`src/rtl/ads8864_adc_ctrl_if.sv`:
```
// -----------------------------------------------------------------------------
// ads8864_adc_ctrl_if
// Pin-level bundle of the ADS8864 3-wire serial link.
//   ADC_CNVST : conversion start, initiator -> ADC
//   ADC_SCLK  : serial clock, initiator -> ADC, idles low
//   ADC_SDOUT : serial data, ADC -> initiator, MSB first
// Modports:
//   master : the controller (drives CNVST/SCLK, reads SDOUT)
//   slave  : the ADC or an ADC model (reads CNVST/SCLK, drives SDOUT)
// -----------------------------------------------------------------------------
interface ads8864_adc_ctrl_if;
   logic ADC_CNVST;
   logic ADC_SCLK;
   logic ADC_SDOUT;

   modport master (
      output ADC_CNVST,
      output ADC_SCLK,
      input  ADC_SDOUT
   );

   modport slave (
      input  ADC_CNVST,
      input  ADC_SCLK,
      output ADC_SDOUT
   );
endinterface

```
`src/rtl/ads8864_adc_ctrl.sv`:
```
// -----------------------------------------------------------------------------
// ads8864_adc_ctrl
// Initiator side of the ADS8864 serial link. Launches a conversion with
// ADC_CNVST, waits for it to finish, clocks NBITS+1 bits in on ADC_SCLK
// (leading indicator bit + sample) and presents the sample on DATA with a
// one-cycle DATA_VALID strobe. Single-shot (START) or back-to-back (CONT).
//
// Ports:
//   SYSCLK      in   system clock, rising edge
//   RESET_N     in   asynchronous active-low reset
//   START       in   one-conversion request, sampled only in IDLE
//   CONT        in   keep converting back-to-back while high
//   adc         if   master side of ads8864_adc_ctrl_if (CNVST, SCLK, SDOUT)
//   DATA        out  last captured sample
//   DATA_VALID  out  one-cycle strobe, DATA updated in the same cycle
//   BUSY        out  high whenever the controller is not idle
//   TIMEOUT_ERR out  sticky busy-indicator timeout (0 without BUSY_IND_EN)
//
// Build option:
//   BUSY_IND_EN  when defined, the conversion wait ends on the first cycle
//                ADC_SDOUT reads 0 instead of after CONV_CYCLES; no 0 within
//                BUSY_TIMEOUT cycles sets TIMEOUT_ERR and returns to IDLE.
//
// All outputs are registered: next-state and counters are computed
// combinationally and the output registers load from the next state.
// -----------------------------------------------------------------------------
module ads8864_adc_ctrl #(
   parameter int unsigned SCLK_HALF       = 2,
   parameter int unsigned CNV_HIGH_CYCLES = 4,
   parameter int unsigned CONV_CYCLES     = 140,
   parameter int unsigned NBITS           = 16,
   parameter int unsigned BUSY_TIMEOUT    = 200
) (
   input  logic               SYSCLK,
   input  logic               RESET_N,
   input  logic               START,
   input  logic               CONT,
   ads8864_adc_ctrl_if.master adc,
   output logic [NBITS-1:0]   DATA,
   output logic               DATA_VALID,
   output logic               BUSY,
   output logic               TIMEOUT_ERR
);

   if (SCLK_HALF < 1 || CNV_HIGH_CYCLES < 2 || CONV_CYCLES < 1 ||
       BUSY_TIMEOUT < 1 || NBITS < 1) begin : g_bad_param
      $error("ads8864_adc_ctrl: illegal parameter value");
   end

`ifdef BUSY_IND_EN
   localparam int unsigned WAIT_MAX = BUSY_TIMEOUT;
`else
   localparam int unsigned WAIT_MAX = CONV_CYCLES;
`endif
   localparam int unsigned CNT_MAX = (WAIT_MAX > CNV_HIGH_CYCLES) ? WAIT_MAX : CNV_HIGH_CYCLES;
   localparam int unsigned CNT_W   = (CNT_MAX > 1) ? $clog2(CNT_MAX) : 1;
   localparam int unsigned HALF_W  = (SCLK_HALF > 1) ? $clog2(SCLK_HALF) : 1;
   localparam int unsigned BIT_W   = $clog2(NBITS + 1);

   typedef enum logic [2:0] {
      S_IDLE,
      S_CNV,
      S_CONV,
      S_SHIFT,
      S_DONE
   } state_t;

   state_t             r_state, w_state_nxt;
   logic [CNT_W-1:0]   r_cnt, w_cnt_nxt;
   logic [HALF_W-1:0]  r_half, w_half_nxt;
   logic [BIT_W-1:0]   r_bit, w_bit_nxt;
   logic               r_sclk, w_sclk_nxt;
   logic               w_sample;
   logic [NBITS:0]     r_shift;
   logic [NBITS-1:0]   r_data;
   logic               r_cnvst, w_cnvst_nxt;
   logic               r_valid, w_valid_nxt;
   logic               r_busy, w_busy_nxt;
   logic               w_unused_lead;
`ifdef BUSY_IND_EN
   logic               w_tmo_set;
   logic               r_tmo;
`endif

   // State register plus the counters and SCLK phase that belong to it.
   always_ff @(posedge SYSCLK or negedge RESET_N) begin
      if (!RESET_N) begin
         r_state <= S_IDLE;
         r_cnt   <= '0;
         r_half  <= '0;
         r_bit   <= '0;
         r_sclk  <= 1'b0;
      end else begin
         r_state <= w_state_nxt;
         r_cnt   <= w_cnt_nxt;
         r_half  <= w_half_nxt;
         r_bit   <= w_bit_nxt;
         r_sclk  <= w_sclk_nxt;
      end
   end

   // Next state. SCLK is itself the half-period phase: a low half ending
   // means a rising edge (sample point), a high half ending closes one bit.
   always_comb begin
      w_state_nxt = r_state;
      w_cnt_nxt   = r_cnt;
      w_half_nxt  = r_half;
      w_bit_nxt   = r_bit;
      w_sclk_nxt  = 1'b0;
      w_sample    = 1'b0;
`ifdef BUSY_IND_EN
      w_tmo_set   = 1'b0;
`endif
      unique case (r_state)
         S_IDLE: begin
            if (START || CONT) begin
               w_state_nxt = S_CNV;
               w_cnt_nxt   = '0;
            end
         end
         S_CNV: begin
            if (r_cnt == CNT_W'(CNV_HIGH_CYCLES - 1)) begin
               w_state_nxt = S_CONV;
               w_cnt_nxt   = '0;
            end else begin
               w_cnt_nxt = r_cnt + 1'b1;
            end
         end
         S_CONV: begin
`ifdef BUSY_IND_EN
            if (!adc.ADC_SDOUT) begin
               w_state_nxt = S_SHIFT;
               w_half_nxt  = '0;
               w_bit_nxt   = '0;
            end else if (r_cnt == CNT_W'(BUSY_TIMEOUT - 1)) begin
               w_state_nxt = S_IDLE;
               w_tmo_set   = 1'b1;
            end else begin
               w_cnt_nxt = r_cnt + 1'b1;
            end
`else
            if (r_cnt == CNT_W'(CONV_CYCLES - 1)) begin
               w_state_nxt = S_SHIFT;
               w_half_nxt  = '0;
               w_bit_nxt   = '0;
            end else begin
               w_cnt_nxt = r_cnt + 1'b1;
            end
`endif
         end
         S_SHIFT: begin
            w_sclk_nxt = r_sclk;
            if (r_half == HALF_W'(SCLK_HALF - 1)) begin
               w_half_nxt = '0;
               w_sclk_nxt = ~r_sclk;
               if (!r_sclk) begin
                  w_sample = 1'b1;
               end else if (r_bit == BIT_W'(NBITS)) begin
                  w_state_nxt = S_DONE;
                  w_sclk_nxt  = 1'b0;
               end else begin
                  w_bit_nxt = r_bit + 1'b1;
               end
            end else begin
               w_half_nxt = r_half + 1'b1;
            end
         end
         S_DONE: begin
            if (CONT) begin
               w_state_nxt = S_CNV;
               w_cnt_nxt   = '0;
            end else begin
               w_state_nxt = S_IDLE;
            end
         end
         default: w_state_nxt = S_IDLE;
      endcase
   end

   // Output values for the coming cycle, decoded from the next state so the
   // registered outputs line up with the state they describe.
   always_comb begin
      w_cnvst_nxt = (w_state_nxt == S_CNV);
      w_valid_nxt = (w_state_nxt == S_DONE);
      w_busy_nxt  = (w_state_nxt != S_IDLE);
   end

   always_ff @(posedge SYSCLK or negedge RESET_N) begin
      if (!RESET_N) begin
         r_cnvst <= 1'b0;
         r_valid <= 1'b0;
         r_busy  <= 1'b0;
         r_shift <= '0;
         r_data  <= '0;
      end else begin
         r_cnvst <= w_cnvst_nxt;
         r_valid <= w_valid_nxt;
         r_busy  <= w_busy_nxt;
         if (w_sample) begin
            r_shift <= {r_shift[NBITS-1:0], adc.ADC_SDOUT};
         end
         if (w_state_nxt == S_DONE) begin
            r_data <= r_shift[NBITS-1:0];
         end
      end
   end

   // The leading indicator bit is clocked in but never reported.
   assign w_unused_lead = r_shift[NBITS];

`ifdef BUSY_IND_EN
   always_ff @(posedge SYSCLK or negedge RESET_N) begin
      if (!RESET_N) begin
         r_tmo <= 1'b0;
      end else if (w_tmo_set) begin
         r_tmo <= 1'b1;
      end
   end
   assign TIMEOUT_ERR = r_tmo;
`else
   assign TIMEOUT_ERR = 1'b0;
`endif

   assign adc.ADC_CNVST = r_cnvst;
   assign adc.ADC_SCLK  = r_sclk;
   assign DATA          = r_data;
   assign DATA_VALID    = r_valid;
   assign BUSY          = r_busy;

endmodule

```
`src/flat_wrapper.sv`:
```
// flat-port wrapper written by rule: the top's interface ports become plain ports
module ads8864_adc_ctrl_flat 
#(
   parameter int unsigned SCLK_HALF       = 2,
   parameter int unsigned CNV_HIGH_CYCLES = 4,
   parameter int unsigned CONV_CYCLES     = 140,
   parameter int unsigned NBITS           = 16,
   parameter int unsigned BUSY_TIMEOUT    = 200
)
  (SYSCLK, RESET_N, START, CONT, DATA, DATA_VALID, BUSY, TIMEOUT_ERR, adc_ADC_CNVST, adc_ADC_SCLK, adc_ADC_SDOUT);
  ads8864_adc_ctrl_if adc_i ();
  input  logic SYSCLK;
  input  logic RESET_N;
  input  logic START;
  input  logic CONT;
  output logic [NBITS-1:0] DATA;
  output logic DATA_VALID;
  output logic BUSY;
  output logic TIMEOUT_ERR;
  output wire logic [$bits(adc_i.ADC_CNVST)-1:0] adc_ADC_CNVST;
  output wire logic [$bits(adc_i.ADC_SCLK)-1:0] adc_ADC_SCLK;
  input wire logic [$bits(adc_i.ADC_SDOUT)-1:0] adc_ADC_SDOUT;
  assign adc_ADC_CNVST = adc_i.ADC_CNVST;
  assign adc_ADC_SCLK = adc_i.ADC_SCLK;
  assign adc_i.ADC_SDOUT = adc_ADC_SDOUT;
  ads8864_adc_ctrl #(.SCLK_HALF(SCLK_HALF), .CNV_HIGH_CYCLES(CNV_HIGH_CYCLES), .CONV_CYCLES(CONV_CYCLES), .NBITS(NBITS), .BUSY_TIMEOUT(BUSY_TIMEOUT)) u_core (.SYSCLK(SYSCLK), .RESET_N(RESET_N), .START(START), .CONT(CONT), .adc(adc_i), .DATA(DATA), .DATA_VALID(DATA_VALID), .BUSY(BUSY), .TIMEOUT_ERR(TIMEOUT_ERR));
endmodule
```
`config.mk`:
```
export PLATFORM = asap7
export DESIGN_NAME = ads8864_adc_ctrl_flat
export DESIGN_NICKNAME = d
export VERILOG_FILES = /design/src/rtl/ads8864_adc_ctrl_if.sv /design/src/rtl/ads8864_adc_ctrl.sv /design/src/flat_wrapper.sv
export SDC_FILE = /design/constraint.sdc
export NUM_CORES = 1
export LEC_CHECK = 0
export BUFFER_PORTS_ARGS = -buffer_cell BUFx4_ASAP7_75t_R
export CELL_PAD_IN_SITES_DETAIL_PLACEMENT = 1
export CELL_PAD_IN_SITES_GLOBAL_PLACEMENT = 1
export CORE_UTILIZATION = 30
export CORNER = TC
export DETAILED_ROUTE_END_ITERATION = 8
export GPL_TIMING_DRIVEN = 0
export PLACE_DENSITY_LB_ADDON = 0.1
export SYNTH_ARGS = -nofsm -noshare
export SYNTH_HDL_FRONTEND = slang
export SYNTH_SLANG_ARGS = --single-unit
```
`constraint.sdc`:
```
# times in ps, capacitances in fF
create_clock -name SYSCLK -period 320 [get_ports SYSCLK]
set_input_delay 0 -clock SYSCLK [delete_from_list [all_inputs] [get_ports SYSCLK]]
set_output_delay 0 -clock SYSCLK [all_outputs]
set_load 2 [all_outputs]
```
[Word level (Yosys, flattened, before mapping)]
Index checks and enable logic that the tools add are counted.
Word-level totals
  register bits: 53
  input port bits: 5
  output and inout port bits: 21
  word-level logic and storage cells: 66
Operators by class
  add/subtract/negate cells: 3
  eq/ne operators: 16
  muxes and demuxes: 28
  bitwise gates (word level): 1
  reductions and logical operators: 8
Operator list (number)
  $mux 8: 4
  $pmux 8 s4: 1
  $mux 5: 4
  $mux 3: 6
  $pmux 3 s5: 1
  $mux 1: 10
  $pmux 5 s2: 1
  $add 8x1->8 const B: 1
  $eq 8x2->1 const B: 1
  $eq 8x8->1 const B: 1
  $ne 2x1->1 const B: 4
  $eq 3x1->1 const B: 2
  $eq 3x2->1 const B: 2
  $eq 3x3->1 const B: 2
  $ne 2x2->1 const B: 3
  $add 5x1->5 const B: 1
  $eq 5x5->1 const B: 1
  $reduce_and 5->1: 1
  $reduce_and 4->1: 1
  $reduce_bool 4->1: 1
  $logic_not 3->1: 1
  $reduce_bool 3->1: 1
  $pmux 1 s2: 1
  $reduce_and 2->1: 1
  other kinds (4): 4

[Logic depth before layout (Yosys ltp)]
Gate-level depths: netlist (run 1).
  depth after elaboration: 6
  depth in mapped cells: 8
  gate-level depth less buffers: 5

[Worst setup path after synthesis (run 1)]
No wires, ideal clock.
  path type: flip-flop to flip-flop
  from: register u_core.r_state[1]
  to: register u_core.r_data[0], in the netlist u_core.DATA[0]
  library setup time: 18.9 ps
  data arrival time: 265.5 ps
  required time: 301.1 ps
  slack: 35.6 ps
  cell stages (with the launch flop): 7
  period minus slack after synthesis: 284.4 ps
  cell sequence: DFFASRHQNx1 > INVx1 > AND3x1 > AND3x1 > BUFx2 > BUFx2 > OA21x2
Between the ends
  cells in the longest elaborated chain, start to end: 5
RTL lines
  start: declaration: RTL line ads8864_adc_ctrl.sv:68  | state_t r_state, w_state_nxt;
  start signal: assignment: RTL line ads8864_adc_ctrl.sv:94  | r_state <= w_state_nxt;
  $mux 3: RTL line ads8864_adc_ctrl.sv:158  | end else if (r_bit == BIT_W'(NBITS)) begin
  $mux 3: RTL line ads8864_adc_ctrl.sv:156  | if (!r_sclk) begin
  $mux 3: RTL line ads8864_adc_ctrl.sv:153  | if (r_half == HALF_W'(SCLK_HALF - 1)) begin
  $pmux 3 s5 (*): RTL line ads8864_adc_ctrl.sv:114  | unique case (r_state)
  $eq 3x3->1 (*): RTL line ads8864_adc_ctrl.sv:202  | if (w_state_nxt == S_DONE) begin
  end signal: assignment: RTL line ads8864_adc_ctrl.sv:203  | r_data <= r_shift[NBITS-1:0];
  end: declaration: RTL line ads8864_adc_ctrl.sv:75  | logic [NBITS-1:0] r_data;
Every way passes the cells marked *; elsewhere a longest branch is shown, timed or not.
A chain may end at the register's enable or synchronous reset.

[Worst setup path after layout (run 1)]
  from: register u_core.r_state[0]
  to: register u_core.r_data[6], in the netlist u_core.DATA[6]
Same word-level chain as after synthesis.

==> results_dict.tcl, run 1 <==
set metrics [dict create \
    status "finished, final reports clean" \
    htreeDepth 2 \
    end_kind "flop" \
    fillers 733 \
    fin_worst_skew_ps 4.17 \
    reg2reg_from "u_core.r_state[0]" \
    synth.most_common_cell "DFFASRHQNx1" \
    cts-root-buf "BUFx4" \
    coreArea_um2 124 \
    cts_resized 0 \
    dp.cells 412 \
    fp-row-count 41 \
    numPortBuffers 24 \
    clkSinkCount 52 \
    min_period_over_period_pct 93.3 \
    worstMarginPinSlew_ps 237 \
    max_cap_violations 0 \
    cp.arrival_ps 343 \
    period_needed_ps 298 \
    drive_gt1_share_pct 33.5 \
    syn2layout_area_growth_pct 22.3 \
    powerDensity_mw_per_mm2 4910 \
    slew_viol_final 0 \
    grt_first_pass_wirelength_um 1140 \
    initial_utilization_pct 30.8 \
    peakVddDrop_uv 2630 \
    rsz0062_at_grt "false" \
    synth.avg_cell_area_um2 0.150 \
    p_leak_nw 41.4 \
    dieArea_um2 177 \
    yosysSeqAreaShare_pct 51.5 \
    via_per_inst 5.68 \
    place_hpwl_um 479 \
    required_ps 364 \
    synth-seq-cells 52 \
    max_freq_mhz 3350 \
    drt_iter0_drc 51 \
    wl_per_cell_um 1.59 \
    drc 0 \
    reg2reg_slack_ps 22 \
    final-setup-viol-count 0 \
    power.total_uw 230 \
    ant_nets 0 \
    fp.dieH_um 13.3 \
    cts_tree "done" \
    finish.utilization_pct 37.6 \
    vias 2430 \
    hp-class "in -> reg" \
    insertion_delay_ps 59 \
    synth.cell_area_um2 38.3 \
    netlist.area_leader.share_pct 51.5 \
    dr.pass1.iters 4 \
    async_reset_ff_share_pct 100 \
    yosys-top-cells-count "DFFASRHQNx1 (52), INVx1 (38), AND2x2 (21)" \
    yosys-top-cells-area "DFFASRHQNx1 (52%), AOI21x1 (5.8%), OA21x2 (5.3%), AND2x2 (4.8%), NAND2x1 (4.6%)" \
    grt_overflow 0 \
    cp-startpoint "u_core.r_state[0]" \
    yosys.area.top_type "DFFASRHQNx1" \
    slew_headroom_pct 25.9 \
    insertedDiodeCount 0 \
    path_class "reg -> reg" \
    hold_viol 0 \
    path_clk_slew_ps 28 \
    grt_usage_pct 5.01 \
    fin_cells 428 \
    cts_buffers 5 \
    cts_buffer_depth 2 \
    grt_max_degree 53 \
    cp_max_fo 10 \
    ys_types 36 \
    synthFlopType "DFFASRHQNx1" \
    gp_congestion 0.493 \
    cp-start-kind "flop" \
    yosys_warnings 1 \
    hold_start "START" \
    fin_nets 350 \
    finalWirelength_um 681 \
    dieWidth_um 13.3 \
    io_pins 26 \
    grt_pass1_vias 2334 \
    syn_inst 255 \
]
-- routing by layer --
metal | track usage (%) | vias to the layer above | wire [um]
M1 | - | 958 | -
M2 | 12.0 | 1392 | 308
M3 | 9.67 | 63 | 331
M4 | 1.48 | 17 | 27
M5 | 1.51 | 0 | 14
M6 | 0 | 0 | 0
M7 | 0 | - | 0
-- path summary, 6_finish.rpt --
check,to,cells after the start
max reg2reg,u_core.DATA[6],7
max,u_core.DATA[6],7
min,u_core.BUSY,5
max in group asynchronous,u_core.DATA[12],3
min reg2reg,u_core.r_shift[15],1
min in group asynchronous,u_core.r_bit[1],3
-- per-stage QoR --
stage	instance area, um2	setup TNS, ps	setup WS, ps	hold WS, ps
5_1_grt	46.8	0	10.4	11.9
6_report	46.8	0	21.5	12.2
3_5_place_dp	45.3	-1.18	-0.535	31.7
4_1_cts	46.8	0	20.1	9.13
2_1_floorplan	40.5	0	35.6	-21.2
3_3_place_gp	45.3	0	0.926	31.8
-- power by group --
part | switching, mW | leakage [nW] | internal [mW]
Sequential | 0 | 7.70 | 0.110
Clock | 0.0620 | 1.05 | 0.0460
Combinational | 0.00942 | 32.7 | 0.00254
-- cell families after synthesis --
| kind of cell | share of synthesized area, % |
|---|---|
| AND/OR/NAND/NOR | 19.7 |
| AO/OA/AOI/OAI | 19.3 |
| buffers and inverters | 8.42 |
| flip-flops | 51.5 |
| XOR/XNOR | 0.838 |
| other | 0.229 |
-- registers in the layout, indices dropped and copies added, names as in the netlist --
| signal | flops |
|---|---|
| u_core.r_cnt | 8 |
| u_core.r_shift | 16 |
| u_core.r_half | 1 |
| u_core.adc.ADC_SCLK | 1 |
| u_core.BUSY | 1 |
| u_core.r_state | 3 |
| u_core.adc.ADC_CNVST | 1 |
| u_core.DATA | 16 |
| u_core.r_bit | 5 |
-- layout by cell type (no fill, tap or decap), types with 5 or more instances in the layout --
| cell | count |
|---|---|
| AOI21x1 | 19 |
| NAND2x1 | 20 |
| OA21x2 | 20 |
| AO21x1 | 8 |
| INVx1 | 38 |
| TIEHIx1 | 52 |
| AND3x1 | 9 |
| AND2x2 | 21 |
| DFFASRHQNx1 | 52 |
| BUFx2 | 16 |
| OR3x1 | 10 |
| NOR2x1 | 6 |
| BUFx4 | 29 |
| BUFx3 | 5 |
-- area by class of cell --
type / instances / area, um2 / area share [%]
multi-input combinational: 147 / 15.2 / 32.6
inverter: 40 / 1.88 / 4.02
clock inverter: 1 / 0.0729 / 0.156
timing repair buffer: 32 / 3.05 / 6.51
tap: 82 / 2.39 / 5.11
sequential: 52 / 19.7 / 42.1
clock buffer: 7 / 0.787 / 1.68
buffer: 14 / 1.34 / 2.87
tie: 53 / 2.32 / 4.95
-- worst max-delay path, stage by stage, from the launching register on --
cell         delay (ps)
DFFASRHQNx1          59
BUFx3                29
INVx3                16
AND3x1               44
AND3x1               32
BUFx2                29
BUFx2                40
OA21x2               30
-- what timing repair did --
action / 4_1_cts / 5_1_grt
hold buffers: 7 / 0
endpoints found under the setup margin: 7 / 0
endpoints found under the hold margin: 54 / 0
setup buffers: 1 / 0
(Power assumes the default switching activity.)
==> inputs of run 2 (changes only) <==
--- a/config.mk
+++ b/config.mk
@@ -11,4 +11,5 @@
 export CORE_UTILIZATION = 30
 export CORNER = TC
+export CTS_CLUSTER_DIAMETER = 10
 export DETAILED_ROUTE_END_ITERATION = 8
 export GPL_TIMING_DRIVEN = 0
==> constraint.sdc (replaced) <==
# times in ps, capacitances in fF
create_clock -name SYSCLK -period 340 [get_ports SYSCLK]
set_input_delay 68 -clock SYSCLK [delete_from_list [all_inputs] [get_ports SYSCLK]]
set_output_delay 68 -clock SYSCLK [all_outputs]
set_load 2 [all_outputs]
==> run 2 against run 1 <==
Net effect: clock skew up 0.34 ps; via count down 1.2%; global-route usage about the same; first-iteration DRC count down 25%; critical endpoint unchanged; sequential cell count unchanged; sequential share of layout area up 0.46 points; critical path type unchanged.
==> results_dict.tcl, run 2 (synthesis gave the netlist of run 1 again) <==
set metrics [dict create \
    grt_usage_pct 5.00 \
    dieWidth_um 13.3 \
    cts-root-buf "BUFx4" \
    insertion_delay_ps 59 \
    finalWirelength_um 679 \
    hold_viol 0 \
    final-setup-viol-count 0 \
    cp_max_fo 10 \
    path_clk_slew_ps 29 \
    grt.busiest_layer "M2" \
    holdWs_ps 26.6 \
    reg2regPathDepth 6 \
    final_cell_mix "DFFASRHQNx1 (52), TIEHIx1 (52), INVx1 (38)" \
    required_ps 384 \
    grt_overflow 0 \
    post_dp_cell_area_um2 45.3 \
    coreArea_um2 124 \
    htreeDepth 2 \
    endpoint "u_core.DATA[6]" \
    grt_first_pass_wirelength_um 1140 \
    path_class "reg -> reg" \
    max_freq_mhz 3330 \
    place_hpwl_um 479 \
    grtUsagem3_pct 9.64 \
    reg2reg_from "u_core.r_state[1]" \
    min_period_over_period_pct 88.5 \
    power.total_uw 215 \
    fin_nets 343 \
    vias 2400 \
    wl_per_cell_um 1.61 \
    place_ws_ps 19.5 \
    hp-class "in -> async" \
    clkSinkCount 52 \
    via_per_inst 5.70 \
    r2r_end "u_core.DATA[6]" \
    use_m4_pct 1.48 \
    initial_utilization_pct 30.8 \
    grt_util_m2_pct 12.0 \
    dr.pass1.iters 4 \
    grt_pass1_vias 2310 \
    numPortBuffers 24 \
    insertedDiodeCount 0 \
    status "finished, final reports clean" \
    drive_gt1_share_pct 32.2 \
    reg2reg_slack_ps 39 \
    io_pins 26 \
    layout_setup_ws_ps 39.3 \
    worstMarginPinSlew_ps 134 \
    fp-row-count 41 \
    cts_buffer_depth 2 \
    period_needed_ps 301 \
    dieArea_um2 177 \
    powerDensity_mw_per_mm2 4650 \
    fin_tns_setup_ps 0 \
    drt_iter0_drc 38 \
    fin_cells 421 \
    slew_headroom_pct 58.1 \
    max_cap_violations 0 \
    slew_viol_final 0 \
    syn2layout_area_growth_pct 21.0 \
    cp.arrival_ps 345 \
    cp-startpoint "u_core.r_state[1]" \
    fp.dieH_um 13.3 \
    cts_tree "done" \
    cp-start-kind "flop" \
    ant_nets 0 \
    cts_buffers 5 \
    drc 0 \
    finish.utilization_pct 37.2 \
    grt_max_degree 53 \
    end_kind "flop" \
    design_area_um2 46.3 \
    fin_worst_skew_ps 4.51 \
    peakVddDrop_uv 2470 \
    rsz0062_at_grt "false" \
    gp_congestion 0.493 \
    p_leak_nw 40.8 \
    ctsHoldBuffers 0 \
    dp.cells 412 \
]
[run 2: cell count changes in the layout (fill, tap and decap cells not counted), sizes merged]
cell | previous run | this run
BUF | 53 | 46
[run 2: worst min-delay path by stage]
stage | end | slack [ps]
after floorplan | u_core.BUSY | 47
after global placement | u_core.r_shift[15] | 60
after detailed placement | u_core.r_shift[15] | 61
after CTS | u_core.r_bit[0] | 31
after global routing | u_core.r_bit[1] | 30
final | u_core.r_bit[1] | 27
[run 2: cell type report]
| type | count | area (um2) |
|---|---|---|
| buffer | 14 | 1.34 |
| clock buffer | 7 | 0.787 |
| clock inverter | 1 | 0.0729 |
| fill | 727 | 78.1 |
| inverter | 40 | 1.88 |
| multi-input combinational | 147 | 15.2 |
| sequential | 52 | 19.7 |
| tap | 82 | 2.39 |
| tie | 53 | 2.32 |
| timing repair buffer | 25 | 2.54 |
[run 2: timing repair]
action                                  CTS  global route
setup buffers                             0             1
endpoints found under the setup margin    0             2
resized for setup                         0             0
[run 2: power breakdown]
group | total (mW) | leakage, nW | switching, mW | internal, mW
registers | 0.103 | 7.70 | 0 | 0.103
logic | 0.0102 | 32.1 | 0.00861 | 0.00154
clock network | 0.102 | 1.05 | 0.0584 | 0.0433
[run 2: metal layers]
metal  wire length [um]  part of all wire, %
M2                  308                   45
M3                  326                   48
M4                   25                  3.7
M5                   18                  2.7
M6                    0                    0
M7                    0                    0
[run 2: critical path: stages, from the launching register on]
cell	delay, ps
DFFASRHQNx1	71
INVx1	30
AND3x1	48
AND3x1	32
BUFx2	29
BUFx2	40
OA21x2	30
==> inputs of run 3 (changes only) <==
--- a/config.mk
+++ b/config.mk
@@ -6,5 +6,6 @@
 export NUM_CORES = 1
 export LEC_CHECK = 0
-export BUFFER_PORTS_ARGS = -buffer_cell BUFx4_ASAP7_75t_R
+export ABC_CLOCK_PERIOD_IN_PS = 340
+export BUFFER_PORTS_ARGS = -buffer_cell BUFx2_ASAP7_75t_R
 export CELL_PAD_IN_SITES_DETAIL_PLACEMENT = 1
 export CELL_PAD_IN_SITES_GLOBAL_PLACEMENT = 1
==> constraint.sdc (replaced) <==
# times in ps, capacitances in fF
create_clock -name SYSCLK -period 340 [get_ports SYSCLK]
set_input_delay 102 -clock SYSCLK [delete_from_list [all_inputs] [get_ports SYSCLK]]
set_output_delay 102 -clock SYSCLK [all_outputs]
set_load 2 [all_outputs]
==> run 3 against run 2 <==
Net effect: via count up 2.2%; combinational power down 5%; wire length unchanged; critical path depth unchanged; non-clock buffer count down 1; core utilization down 0.45 points; highest routed layer unchanged; largest cell class unchanged; final area down 1.2%; clock power up 18%; critical path type unchanged; sequential cell count unchanged; worst setup slack worse by 22 ps; first-iteration DRC count up 42%; largest power group is now clock; global-route usage about the same.
==> results_dict.tcl, run 3 (synthesis gave the netlist of run 1 again) <==
set metrics [dict create \
    grt_max_degree 53 \
    ctsHoldBuffers 0 \
    drt_iter0_drc 54 \
    gp_congestion 0.498 \
    use_m4_pct 1.41 \
    grt_overflow 0 \
    dieWidth_um 13.3 \
    max_freq_mhz 3100 \
    period_needed_ps 323 \
    grt_usage_pct 4.96 \
    powerDensity_mw_per_mm2 5080 \
    status "finished, final reports clean" \
    cp-startpoint "u_core.r_state[1]" \
    htreeDepth 2 \
    fin_nets 342 \
    cts-root-buf "BUFx4" \
    rsz0062_at_grt "false" \
    end_kind "flop" \
    regArea_um2 19.7 \
    slew_viol_final 0 \
    grtUsagem3_pct 9.93 \
    via_per_inst 5.84 \
    required_ps 384 \
    switchingPower_uw 67.0 \
    fp.dieH_um 13.3 \
    min_period_over_period_pct 95.0 \
    cts_tree "done" \
    intPower_uw 165 \
    drc 0 \
    path_class "reg -> reg" \
    drive_gt1_share_pct 32.0 \
    p_leak_nw 38.9 \
    vias 2452 \
    cts_buffer_depth 2 \
    ant_nets 0 \
    slew_headroom_pct 24.9 \
    fin_tns_setup_ps 0 \
    fp-row-count 41 \
    worstMarginPinSlew_ps 240 \
    cp.arrival_ps 367 \
    multiInputGateArea_um2 15.2 \
    reg2reg_from "u_core.r_state[1]" \
    insertedDiodeCount 0 \
    reg2regPathDepth 6 \
    wl_per_cell_um 1.62 \
    insertion_delay_ps 59 \
    postCtsSetupBuffers 0 \
    final-setup-viol-count 0 \
    cts_resized 0 \
    final_cell_mix "DFFASRHQNx1 (52), TIEHIx1 (52), INVx1 (38)" \
    fin_worst_skew_ps 3.79 \
    endpoint "u_core.DATA[6]" \
    max_cap_violations 0 \
    cp_max_fo 10 \
    initial_utilization_pct 30.8 \
    grt_util_m2_pct 11.5 \
    numPortBuffers 24 \
    holdWs_ps 58.4 \
    hold_viol 0 \
    pwr-share-seq_pct 44.4 \
    power_frac_clock_pct 51.4 \
    p_comb_share_pct 4.2 \
    r2r_end "u_core.DATA[6]" \
    clkSinkCount 52 \
    grt_pass1_vias 2357 \
    dr.pass1.iters 2 \
    peakVddDrop_uv 2300 \
    grt.busiest_layer "M2" \
    grt_first_pass_wirelength_um 1130 \
    cp-start-kind "flop" \
    reg2reg_slack_ps 17 \
    place_hpwl_um 475 \
    io_pins 26 \
    dieArea_um2 177 \
    coreArea_um2 124 \
    syn2layout_area_growth_pct 19.5 \
    cts_buffers 5 \
    fillers 750 \
    swShare_pct 28.8 \
    finalWirelength_um 679 \
    hp-class "reg -> reg" \
    path_clk_slew_ps 30 \
]
run 3: cell types whose count changed in the layout (fill, tap and decap cells not counted), sizes merged:
cell,delta
INV,-1
run 3: power by group through the flow:
stage	Combinational [mW]	Sequential [mW]	Clock (mW)
after CTS	0.00978	0.103	0.123
final	0.00971	0.103	0.120
after global routing	0.0108	0.103	0.128
after floorplan	0.00503	0.107	0
after detailed placement	0.00982	0.107	0
after global placement	0.00976	0.107	0
run 3: stage by stage:
| step | instance area [um2] | power (mW) | setup slack, ps | utilization (%) | std cells |
|---|---|---|---|---|---|
| 2_1_floorplan | 40.5 | 0.112 | 55.6 | - | 306 |
| 3_3_place_gp | 44.6 | 0.117 | 21.2 | 35.9 | 412 |
| 3_5_place_dp | 44.6 | 0.117 | 20.1 | 35.9 | 412 |
| 4_1_cts | 45.7 | 0.236 | 15.8 | 36.8 | 420 |
| 5_1_grt | 45.7 | 0.242 | 0.404 | 36.8 | 420 |
| 6_report | 45.7 | 0.232 | 17.0 | 36.8 | 420 |
run 3: final cells by class:
cell class | count | area share [%]
flip-flops and latches | 52 | 43.1
multi-input cells | 147 | 33.3
well taps | 82 | 5.23
tie cells | 53 | 5.07
inverters | 40 | 4.11
repair buffers | 24 | 3.83
plain buffers | 14 | 2.93
clock buffers | 8 | 2.39
run 3: worst min-delay path by stage:
stage,startpoint,end,slack [ps],cells after the start
after floorplan,u_core.r_shift[15],u_core.r_shift[15],58,1
after global placement,u_core.r_shift[15],u_core.r_shift[15],60,1
after detailed placement,u_core.r_shift[15],u_core.r_shift[15],61,1
after CTS,adc_ADC_SDOUT,u_core.r_shift[0],59,2
after global routing,adc_ADC_SDOUT,u_core.r_shift[0],57,2
final,u_core.r_shift[15],u_core.r_shift[15],58,1
run 3: layer usage:
| metal | share of wire [%] | up-vias | routed length, um |
|---|---|---|---|
| M7 | 0 | - | 0 |
| M6 | 0 | 0 | 0 |
| M5 | 2.7 | 0 | 18 |
| M4 | 3.7 | 20 | 25 |
| M3 | 49 | 65 | 332 |
| M2 | 44 | 1425 | 302 |
| M1 | - | 942 | - |
run 3: critical path, cell delays in order, from the launching register on:
cell and delay, ps:
DFFASRHQNx1 87, INVx1 38, AND3x1 49, AND3x1 32
BUFx2 28, BUFx2 40, OA21x2 30
